`src/rtl/wash_cycle_ctrl_pkg.sv`:
```
// ---------------------------------------------------------------------------
// wash_pkg
// Shared definitions for the washing-machine cycle controller.
//   - wash_state_t : controller state enum; its 3-bit encoding is what the
//                    controller exposes on state_o.
//   - DEF_*        : default values for the controller parameters.
// ---------------------------------------------------------------------------
package wash_pkg;

    typedef enum logic [2:0] {
        ST_IDLE      = 3'd0,
        ST_FILL      = 3'd1,
        ST_DETERGENT = 3'd2,
        ST_WASH      = 3'd3,
        ST_DRAIN     = 3'd4,
        ST_SPIN      = 3'd5,
        ST_FAULT     = 3'd6
    } wash_state_t;

    localparam int DEF_TIMER_W     = 16;
    localparam int DEF_RINSE_W     = 3;
    localparam int DEF_FAULT_TICKS = 1000;

endpackage

```
`src/rtl/wash_cycle_ctrl_if.sv`:
```
// ---------------------------------------------------------------------------
// wash_cycle_ctrl_if
// Bundles the sensor inputs, programme settings and actuator outputs of the
// wash cycle controller.
//   master : the appliance side (drives sensors/settings, observes actuators)
//   slave  : the controller (reads sensors/settings, drives actuators)
// Sensors/settings : start, door_close, filled, drained, detergent_added,
//                    pause, abort, wash_time, spin_time, rinse_count
// Actuators/status : door_lock, motor_on, fill_val_on, drain_val_on,
//                    water_wash, done, fault, state_o, rinse_left
// ---------------------------------------------------------------------------
interface wash_cycle_ctrl_if #(
    parameter int TIMER_W = wash_pkg::DEF_TIMER_W,
    parameter int RINSE_W = wash_pkg::DEF_RINSE_W
) ();

    logic               start;
    logic               door_close;
    logic               filled;
    logic               drained;
    logic               detergent_added;
    logic               pause;
    logic               abort;
    logic [TIMER_W-1:0] wash_time;
    logic [TIMER_W-1:0] spin_time;
    logic [RINSE_W-1:0] rinse_count;

    logic               door_lock;
    logic               motor_on;
    logic               fill_val_on;
    logic               drain_val_on;
    logic               water_wash;
    logic               done;
    logic               fault;
    logic [2:0]         state_o;
    logic [RINSE_W-1:0] rinse_left;

    modport master (
        output start, door_close, filled, drained, detergent_added,
               pause, abort, wash_time, spin_time, rinse_count,
        input  door_lock, motor_on, fill_val_on, drain_val_on, water_wash,
               done, fault, state_o, rinse_left
    );

    modport slave (
        input  start, door_close, filled, drained, detergent_added,
               pause, abort, wash_time, spin_time, rinse_count,
        output door_lock, motor_on, fill_val_on, drain_val_on, water_wash,
               done, fault, state_o, rinse_left
    );

endinterface

```
`src/rtl/wash_cycle_ctrl_timer.sv`:
```
// ---------------------------------------------------------------------------
// wash_timer
// Loadable down-counter used as the WASH/SPIN phase timer.
//   clk, reset  : clock, asynchronous active-high reset
//   i_load      : load i_load_val (wins over everything else)
//   i_load_val  : phase duration to load
//   i_hold      : freeze the count (pause, or not in a timed phase)
//   o_expire    : count == 1, i.e. the last unpaused cycle of the phase
// ---------------------------------------------------------------------------
module wash_timer #(
    parameter int TIMER_W = wash_pkg::DEF_TIMER_W
) (
    input  logic               clk,
    input  logic               reset,
    input  logic               i_load,
    input  logic [TIMER_W-1:0] i_load_val,
    input  logic               i_hold,
    output logic               o_expire
);

    logic [TIMER_W-1:0] r_count;

    // Count down towards 1 and stop there; the controller leaves the phase
    // on the cycle it sees 1, so the counter never needs to go to 0 or wrap.
    always_ff @(posedge clk or posedge reset) begin
        if (reset) begin
            r_count <= '0;
        end else if (i_load) begin
            r_count <= i_load_val;
        end else if (!i_hold && (r_count > TIMER_W'(1))) begin
            r_count <= r_count - TIMER_W'(1);
        end
    end

    assign o_expire = (r_count == TIMER_W'(1));

endmodule

```
`src/rtl/wash_cycle_ctrl.sv`:
```
// ---------------------------------------------------------------------------
// wash_cycle_ctrl
// Washing-machine programme sequencer: fill, detergent, wash, optional rinse
// passes, drain and spin, with pause, abort and a fill/drain watchdog that
// latches a FAULT state until reset.
//   clk, reset : clock, asynchronous active-high reset
//   bus        : wash_cycle_ctrl_if.slave carrying sensors, programme
//                settings (wash_time, spin_time, rinse_count) and actuator /
//                status outputs (door_lock, motor_on, valves, done, fault,
//                state_o, rinse_left)
// ---------------------------------------------------------------------------
module wash_cycle_ctrl
    import wash_pkg::*;
#(
    parameter int TIMER_W     = DEF_TIMER_W,
    parameter int RINSE_W     = DEF_RINSE_W,
    parameter int FAULT_TICKS = DEF_FAULT_TICKS
) (
    input  logic            clk,
    input  logic            reset,
    wash_cycle_ctrl_if.slave bus
);

    localparam logic [TIMER_W-1:0] WD_LAST = TIMER_W'(FAULT_TICKS - 1);

    wash_state_t        r_state;
    wash_state_t        w_next;
    logic [TIMER_W-1:0] r_wash_dur;
    logic [TIMER_W-1:0] r_spin_dur;
    logic [RINSE_W-1:0] r_rinse_left;
    logic               r_rinse_pass;
    logic               r_abort_flag;
    logic               r_done;
    logic [TIMER_W-1:0] r_watchdog;

    logic               w_load;
    logic [TIMER_W-1:0] w_load_val;
    logic               w_hold;
    logic               w_expire;
    logic               w_set_abort;
    logic               w_done_set;
    logic               w_capture;
    logic               w_rinse_step;
    logic               w_wd_expired;
    logic               w_timed_phase;
    logic               w_watched_phase;

    logic w_door_lock, w_motor_on, w_fill_val_on, w_drain_val_on;
    logic w_water_wash, w_fault;

    assign w_timed_phase   = (r_state == ST_WASH) || (r_state == ST_SPIN);
    assign w_watched_phase = (r_state == ST_FILL) || (r_state == ST_DRAIN);
    assign w_wd_expired    = w_watched_phase && (r_watchdog == WD_LAST);
    assign w_hold          = bus.pause || !w_timed_phase;
    assign w_capture       = (r_state == ST_IDLE) && bus.start && bus.door_close;
    assign w_rinse_step    = (r_state == ST_DRAIN) && (w_next == ST_FILL);

    wash_timer #(
        .TIMER_W (TIMER_W)
    ) u_phase_timer (
        .clk        (clk),
        .reset      (reset),
        .i_load     (w_load),
        .i_load_val (w_load_val),
        .i_hold     (w_hold),
        .o_expire   (w_expire)
    );

    // State register.
    always_ff @(posedge clk or posedge reset) begin
        if (reset) begin
            r_state <= ST_IDLE;
        end else begin
            r_state <= w_next;
        end
    end

    // Next-state logic. Within each state the watchdog is tested first,
    // then abort, then the normal exit; pause only matters through the
    // timer expiry test. In FILL/DRAIN the watchdog only fires when the
    // normal exit sensor is not already high on that cycle. The timer is
    // loaded on the transition into WASH or SPIN so the first cycle of the
    // phase already sees the full duration.
    always_comb begin
        w_next      = r_state;
        w_load      = 1'b0;
        w_load_val  = r_wash_dur;
        w_set_abort = 1'b0;
        w_done_set  = 1'b0;
        case (r_state)
            ST_IDLE: begin
                if (bus.start && bus.door_close) begin
                    w_next = ST_FILL;
                end
            end
            ST_FILL: begin
                if (w_wd_expired && !bus.filled) begin
                    w_next = ST_FAULT;
                end else if (bus.abort) begin
                    w_next      = ST_DRAIN;
                    w_set_abort = 1'b1;
                end else if (bus.filled) begin
                    if (r_rinse_pass || bus.detergent_added) begin
                        w_next = ST_WASH;
                        w_load = 1'b1;
                    end else begin
                        w_next = ST_DETERGENT;
                    end
                end
            end
            ST_DETERGENT: begin
                if (bus.abort) begin
                    w_next      = ST_DRAIN;
                    w_set_abort = 1'b1;
                end else if (bus.detergent_added) begin
                    w_next = ST_WASH;
                    w_load = 1'b1;
                end
            end
            ST_WASH: begin
                if (bus.abort) begin
                    w_next      = ST_DRAIN;
                    w_set_abort = 1'b1;
                end else if (w_expire && !bus.pause) begin
                    w_next = ST_DRAIN;
                end
            end
            ST_DRAIN: begin
                if (w_wd_expired && !bus.drained) begin
                    w_next = ST_FAULT;
                end else begin
                    w_set_abort = bus.abort;
                    if (bus.drained) begin
                        if (r_abort_flag || bus.abort) begin
                            w_next = ST_IDLE;
                        end else if (r_rinse_left != '0) begin
                            w_next = ST_FILL;
                        end else begin
                            w_next     = ST_SPIN;
                            w_load     = 1'b1;
                            w_load_val = r_spin_dur;
                        end
                    end
                end
            end
            ST_SPIN: begin
                if (bus.abort) begin
                    w_next = ST_IDLE;
                end else if (w_expire && !bus.pause) begin
                    w_next     = ST_IDLE;
                    w_done_set = 1'b1;
                end
            end
            ST_FAULT: begin
                w_next = ST_FAULT;
            end
            default: begin
                w_next = ST_IDLE;
            end
        endcase
    end

    // Watchdog: restarts from zero on every state change and only counts
    // while waiting on the level sensors in FILL or DRAIN. It stops at
    // WD_LAST because leaving the state clears it again.
    always_ff @(posedge clk or posedge reset) begin
        if (reset) begin
            r_watchdog <= '0;
        end else if (w_next != r_state) begin
            r_watchdog <= '0;
        end else if (w_watched_phase) begin
            r_watchdog <= r_watchdog + TIMER_W'(1);
        end else begin
            r_watchdog <= '0;
        end
    end

    // Programme settings are captured once at start. A zero duration is
    // stored as 1 so a phase always lasts at least one cycle and the timer
    // never has to count from 0. The rinse counter only steps on a real
    // DRAIN->FILL rinse transition, which requires it to be non-zero.
    always_ff @(posedge clk or posedge reset) begin
        if (reset) begin
            r_wash_dur   <= '0;
            r_spin_dur   <= '0;
            r_rinse_left <= '0;
            r_rinse_pass <= 1'b0;
            r_abort_flag <= 1'b0;
        end else if (w_capture) begin
            r_wash_dur   <= (bus.wash_time == '0) ? TIMER_W'(1) : bus.wash_time;
            r_spin_dur   <= (bus.spin_time == '0) ? TIMER_W'(1) : bus.spin_time;
            r_rinse_left <= bus.rinse_count;
            r_rinse_pass <= 1'b0;
            r_abort_flag <= 1'b0;
        end else begin
            if (w_rinse_step) begin
                r_rinse_left <= r_rinse_left - RINSE_W'(1);
                r_rinse_pass <= 1'b1;
            end
            if (w_set_abort) begin
                r_abort_flag <= 1'b1;
            end
        end
    end

    // Completion pulse, registered so it appears in the first IDLE cycle
    // after a normally finished spin.
    always_ff @(posedge clk or posedge reset) begin
        if (reset) begin
            r_done <= 1'b0;
        end else begin
            r_done <= w_done_set;
        end
    end

    // Moore output decode from the registered state. Pause gates the motor
    // directly, and in FAULT the door stays locked until the tub is empty.
    always_comb begin
        w_door_lock    = 1'b0;
        w_motor_on     = 1'b0;
        w_fill_val_on  = 1'b0;
        w_drain_val_on = 1'b0;
        w_water_wash   = 1'b0;
        w_fault        = 1'b0;
        case (r_state)
            ST_FILL: begin
                w_door_lock   = 1'b1;
                w_fill_val_on = 1'b1;
            end
            ST_DETERGENT: begin
                w_door_lock = 1'b1;
            end
            ST_WASH: begin
                w_door_lock  = 1'b1;
                w_water_wash = 1'b1;
                w_motor_on   = !bus.pause;
            end
            ST_DRAIN: begin
                w_door_lock    = 1'b1;
                w_drain_val_on = 1'b1;
            end
            ST_SPIN: begin
                w_door_lock    = 1'b1;
                w_drain_val_on = 1'b1;
                w_motor_on     = !bus.pause;
            end
            ST_FAULT: begin
                w_drain_val_on = 1'b1;
                w_fault        = 1'b1;
                w_door_lock    = !bus.drained;
            end
            default: begin
                w_door_lock = 1'b0;
            end
        endcase
    end

    assign bus.door_lock    = w_door_lock;
    assign bus.motor_on     = w_motor_on;
    assign bus.fill_val_on  = w_fill_val_on;
    assign bus.drain_val_on = w_drain_val_on;
    assign bus.water_wash   = w_water_wash;
    assign bus.fault        = w_fault;
    assign bus.done         = r_done;
    assign bus.state_o      = r_state;
    assign bus.rinse_left   = r_rinse_left;

endmodule
```
`src/flat_wrapper.sv`:
```
// flat-port wrapper written by rule: the top's interface ports become plain ports
module wash_cycle_ctrl_flat import wash_pkg::*;
#(
    parameter int TIMER_W     = DEF_TIMER_W,
    parameter int RINSE_W     = DEF_RINSE_W,
    parameter int FAULT_TICKS = DEF_FAULT_TICKS
)
  (clk, reset, bus_start, bus_door_close, bus_filled, bus_drained, bus_detergent_added, bus_pause, bus_abort, bus_wash_time, bus_spin_time, bus_rinse_count, bus_door_lock, bus_motor_on, bus_fill_val_on, bus_drain_val_on, bus_water_wash, bus_done, bus_fault, bus_state_o, bus_rinse_left);
  wash_cycle_ctrl_if #(.TIMER_W(TIMER_W), .RINSE_W(RINSE_W)) bus_i ();
  input  logic clk;
  input  logic reset;
  input wire logic [$bits(bus_i.start)-1:0] bus_start;
  input wire logic [$bits(bus_i.door_close)-1:0] bus_door_close;
  input wire logic [$bits(bus_i.filled)-1:0] bus_filled;
  input wire logic [$bits(bus_i.drained)-1:0] bus_drained;
  input wire logic [$bits(bus_i.detergent_added)-1:0] bus_detergent_added;
  input wire logic [$bits(bus_i.pause)-1:0] bus_pause;
  input wire logic [$bits(bus_i.abort)-1:0] bus_abort;
  input wire logic [$bits(bus_i.wash_time)-1:0] bus_wash_time;
  input wire logic [$bits(bus_i.spin_time)-1:0] bus_spin_time;
  input wire logic [$bits(bus_i.rinse_count)-1:0] bus_rinse_count;
  output wire logic [$bits(bus_i.door_lock)-1:0] bus_door_lock;
  output wire logic [$bits(bus_i.motor_on)-1:0] bus_motor_on;
  output wire logic [$bits(bus_i.fill_val_on)-1:0] bus_fill_val_on;
  output wire logic [$bits(bus_i.drain_val_on)-1:0] bus_drain_val_on;
  output wire logic [$bits(bus_i.water_wash)-1:0] bus_water_wash;
  output wire logic [$bits(bus_i.done)-1:0] bus_done;
  output wire logic [$bits(bus_i.fault)-1:0] bus_fault;
  output wire logic [$bits(bus_i.state_o)-1:0] bus_state_o;
  output wire logic [$bits(bus_i.rinse_left)-1:0] bus_rinse_left;
  assign bus_i.start = bus_start;
  assign bus_i.door_close = bus_door_close;
  assign bus_i.filled = bus_filled;
  assign bus_i.drained = bus_drained;
  assign bus_i.detergent_added = bus_detergent_added;
  assign bus_i.pause = bus_pause;
  assign bus_i.abort = bus_abort;
  assign bus_i.wash_time = bus_wash_time;
  assign bus_i.spin_time = bus_spin_time;
  assign bus_i.rinse_count = bus_rinse_count;
  assign bus_door_lock = bus_i.door_lock;
  assign bus_motor_on = bus_i.motor_on;
  assign bus_fill_val_on = bus_i.fill_val_on;
  assign bus_drain_val_on = bus_i.drain_val_on;
  assign bus_water_wash = bus_i.water_wash;
  assign bus_done = bus_i.done;
  assign bus_fault = bus_i.fault;
  assign bus_state_o = bus_i.state_o;
  assign bus_rinse_left = bus_i.rinse_left;
  wash_cycle_ctrl #(.TIMER_W(TIMER_W), .RINSE_W(RINSE_W), .FAULT_TICKS(FAULT_TICKS)) u_core (.clk(clk), .reset(reset), .bus(bus_i));
endmodule
```
`config.mk`:
```
export PLATFORM = ihp-sg13g2
export DESIGN_NAME = wash_cycle_ctrl_flat
export DESIGN_NICKNAME = d
export VERILOG_FILES = /design/src/rtl/wash_cycle_ctrl_pkg.sv /design/src/rtl/wash_cycle_ctrl_if.sv /design/src/rtl/wash_cycle_ctrl_timer.sv /design/src/rtl/wash_cycle_ctrl.sv /design/src/flat_wrapper.sv
export SDC_FILE = /design/constraint.sdc
export NUM_CORES = 1
export LEC_CHECK = 0
export ABC_AREA = 1
export BUFFER_PORTS_ARGS = -buffer_cell sg13g2_buf_2
export CAP_MARGIN = 10
export CELL_PAD_IN_SITES_DETAIL_PLACEMENT = 2
export CELL_PAD_IN_SITES_GLOBAL_PLACEMENT = 2
export CORE_AREA = 20 20 157 160
export DETAILED_ROUTE_END_ITERATION = 16
export DIE_AREA = 0 0 177 180
export GPL_TIMING_DRIVEN = 0
export HOLD_SLACK_MARGIN = 0.06
export PLACE_DENSITY_LB_ADDON = 0.1
export SLEW_MARGIN = 20
export SYNTH_ARGS = -nofsm -noshare
export SYNTH_HDL_FRONTEND = slang
export SYNTH_SLANG_ARGS = --single-unit
```
`constraint.sdc`:
```
create_clock -name clk -period 3.3 [get_ports clk]
set_input_delay 0.66 -clock clk [delete_from_list [all_inputs] [get_ports clk]]
set_output_delay 0.66 -clock clk [all_outputs]
set_load 0.02 [all_outputs]
```
==> metrics.txt <==
largest net degree at the start of global routing=17; Post-Synthesis Cells=approximately 480; Synth area leader=dfrbpq_1; Critical Path Sink Type=register; DR vias/cell=around 6.1; Max H-tree Level=4; RSZ-0062 raised after global routing=no; WP buf/inv=8; crit-path cells=buf_2 > inv_1 > nor3_1 > and2_1 > nand2_2 > buf_4 > inv_8 > buf_1 > nor2_2 > nand3_1 > nand3b_1 > nor2_1 > nand3_1 > buf_4 > buf_16 > buf_1 > nor2b_2; Worst slew margin=~85%; postcts setup bufs=0; Metal4 usage=0%; Clk Latency, worst-skew pair=0.35 ns; stages on the worst setup path=17; n_taps=0; reg2reg path depth=17; top-area cell type share of the netlist area=a little under half; Synth warnings=1; HP Class=reg -> reg; layout cell share with drive strength beyond 1=roughly 22%; Peak Freq=about 480 MHz; Setup CP Type=in -> reg; root buf cell=buf_4; status=finished with violations; Final GP Congestion=~0.52; hpwl dp=~14 mm; vias in the first global route=roughly 4,000; # resized after CTS=0; Metal3 WL=8.57 mm; CTS Buf Count=17; Starting Density=40.3%; via count=between 3,000 and 4,000; antenna violations before repair=0; pwr/cell area=between 300 and 400 nW/um^2; Setup Viol. Count Final=0; Total GRT Usage=7.73%; WL Metal4=140 um; Tcrit/Tclk final=approximately 63%; first-pass GRT wire length=roughly 28 mm; Multi-input gate area=roughly 3400 sq um; Fin. Hold Viols=0; FP Rows=36; slowest stage cell on the critical path=buf_1; critical path launch point type=input port; CTS tree=built; synthesized area=~7500 sq um; Metal2 wire length=~9 mm; Largest stage delay, worst path=0.19 ns; Max-cap violations=0; diode count=0; Pre-antenna DRT Iters=4; GR Overflow Total=0; post-route insts no fill=between 500 and 600; Clk pin slew, worst setup/hold paths=roughly 0.04 ns; crit path DAT=2.31 ns; CTS Hold Bufs=0; CP startpoint=bus_drained; top post-synthesis cells by area=dfrbpq_1 (48%), nand2_1 (7.3%), mux2_1 (5.8%); synthesized flop and latch total=between 70 and 80; most used routing layer=Metal2; CP top delay family=buffers and inverters; Final ANT Viol Nets=0; Worst VDD drop=around 0.0043 V; worst hold path depth=2; final wirelength=between 15 and 20 mm; die height=180 um; worst slew pin tran=~0.37 ns; register area share after synthesis=a little under half; fin nets=between 600 and 700; Die Footprint=~32,000 sq um; GRT Metal2 Usage=a little under a fifth; Final Critical Period=~2.1 ns; Placement Cell Area=around 8000 sq um; design area=8630 sq um; max-slew violations=0; FILL cells=between 1,000 and 1,500; LEAKAGE=around 650 nW; CP required=3.52 ns; crit-path max FO=8; Bufs on Longest Clock Path=2; DRC errors left=0; core region area=around 19,000 sq um; DR iter-0 viols=between 100 and 150; clk_skew=0.00797 ns; synth unique cells=32; Layout Area Growth over Synthesis=15.0%; Metal3 global-route usage=roughly an eighth; reg2reg start=u_core.bus.state_o[2]; Avg Inst Size Synth=between 15 and 20 sq um; I/O Pins=57; Die X=about 180 um; Avg WL per Cell=~30 um; TritonCTS Sinks=73; post-route setup TNS=0 ns; DP Cell Count=566; register area=around 3600 sq um; failing checks=fanout limit; Syn Nets=about 530; Power Total=between 3 and 4 mW; # port buffers=between 50 and 60; min-delay src=u_core.r_abort_flag; max-fanout violation count=1
placed cells by master (no fill, tap or decap), types with 9 or more instances in the layout:
cell type  count
nor3_1         9
nand2_2       11
mux2_1        24
buf_8         19
a21oi_1       26
nor2_1        39
buf_2         58
nor2b_2       13
xnor2_1        9
nor2b_1       14
nand3_1       25
inv_1         47
dfrbpq_1      73
nand2_1       76
nor2_2        10
o21ai_1       42
buf_1         36
worst register-to-register path: stages, from the launching register on:
cell and delay [ns]:
dfrbpq_1 0.20, buf_8 0.10, inv_4 0.03, nor3_2 0.15
and2_1 0.19, nand2_2 0.06, buf_4 0.13, inv_8 0.03
buf_1 0.17, nor2_2 0.07, nand3_1 0.05, nand3b_1 0.11
nor2_1 0.07, nand3_1 0.09, buf_4 0.12, buf_16 0.08
buf_1 0.19, nor2b_2 0.07
sequential cells by signal, indices dropped and copies added, names as in the netlist:
signal and flops:
u_core.bus.rinse_left 3, u_core.bus.done 1, u_core.r_watchdog 16, u_core.r_rinse_pass 1, u_core.u_phase_timer.r_count 16, u_core.bus.state_o 3, u_core.r_spin_dur 16, u_core.r_wash_dur 16
u_core.r_abort_flag 1
cell type report:
cell class | instances | area share (%)
sequential | 73 | 41.4
multi-input combinational | 341 | 38.9
timing repair buffer | 82 | 8.05
clock buffer | 17 | 4.54
inverter | 51 | 3.70
buffer | 19 | 2.92
clock inverter | 7 | 0.441
synth_stat cells:
cell type   n
nand3_1    25
buf_1       9
inv_1      40
a221oi_1    1
nand2_1    76
and2_1      5
inv_8       1
a22oi_1     6
nor3_2      3
inv_4       3
nor2b_1    14
inv_2       7
nor2_2     10
nand2_2    11
nor4_1      7
nand3b_1    2
nor2_1     39
nor3_1      9
dfrbpq_1   73
o21ai_1    42
buf_8       3
nor2b_2    13
buf_16      1
buf_2       3
nand2b_1    4
a21oi_1    26
buf_4       3
xor2_1      8
nand4_1     5
xnor2_1     9
mux2_1     24
nand2b_2    2
routing by layer:
layer	vias to the layer above	part of all wire [%]
Metal1	1851	-
Metal2	1711	51
Metal3	35	48
Metal4	0	0.79
Metal5	-	0
path summary, 6_finish.rpt:
kind	slack, ns	end
setup / recovery	1.21	u_core.r_watchdog[7]
hold / removal	0.30	u_core.r_abort_flag
setup reg to reg	1.27	u_core.r_watchdog[7]
hold reg to reg	0.30	u_core.r_abort_flag
max in group asynchronous	1.85	u_core.r_spin_dur[10]
min in group asynchronous	0.86	u_core.r_wash_dur[14]
through the flow:
step / hold WS [ns] / setup WS [ns] / util (%)
3_3_place_gp: 0.278 / 0.535 / 43.0
4_1_cts: 0.307 / 1.21 / 46.4
5_1_grt: 0.326 / 1.08 / 46.4
6_report: 0.304 / 1.21 / 46.4
3_5_place_dp: 0.295 / 0.845 / 44.1
2_1_floorplan: 0.267 / 1.16 / -
report_power, final:
group          switching, mW  internal [mW]
clock network          0.266          0.372
registers              0.130           1.63
logic                  0.523          0.425
total                  0.919           2.43
logic make-up (layout without fill, tap and decap cells):
kind of cell    count (synthesis)  after routing  share of synthesized area (%)
flops                          73             73                           47.6
simple gates                  225            225                           26.4
xor+xnor                       17             17                           3.29
compound gates                 75             75                           9.28
buf+inv                        70            176                           7.61
mux                            24             24                           5.80
(Power assumes the default switching activity.)
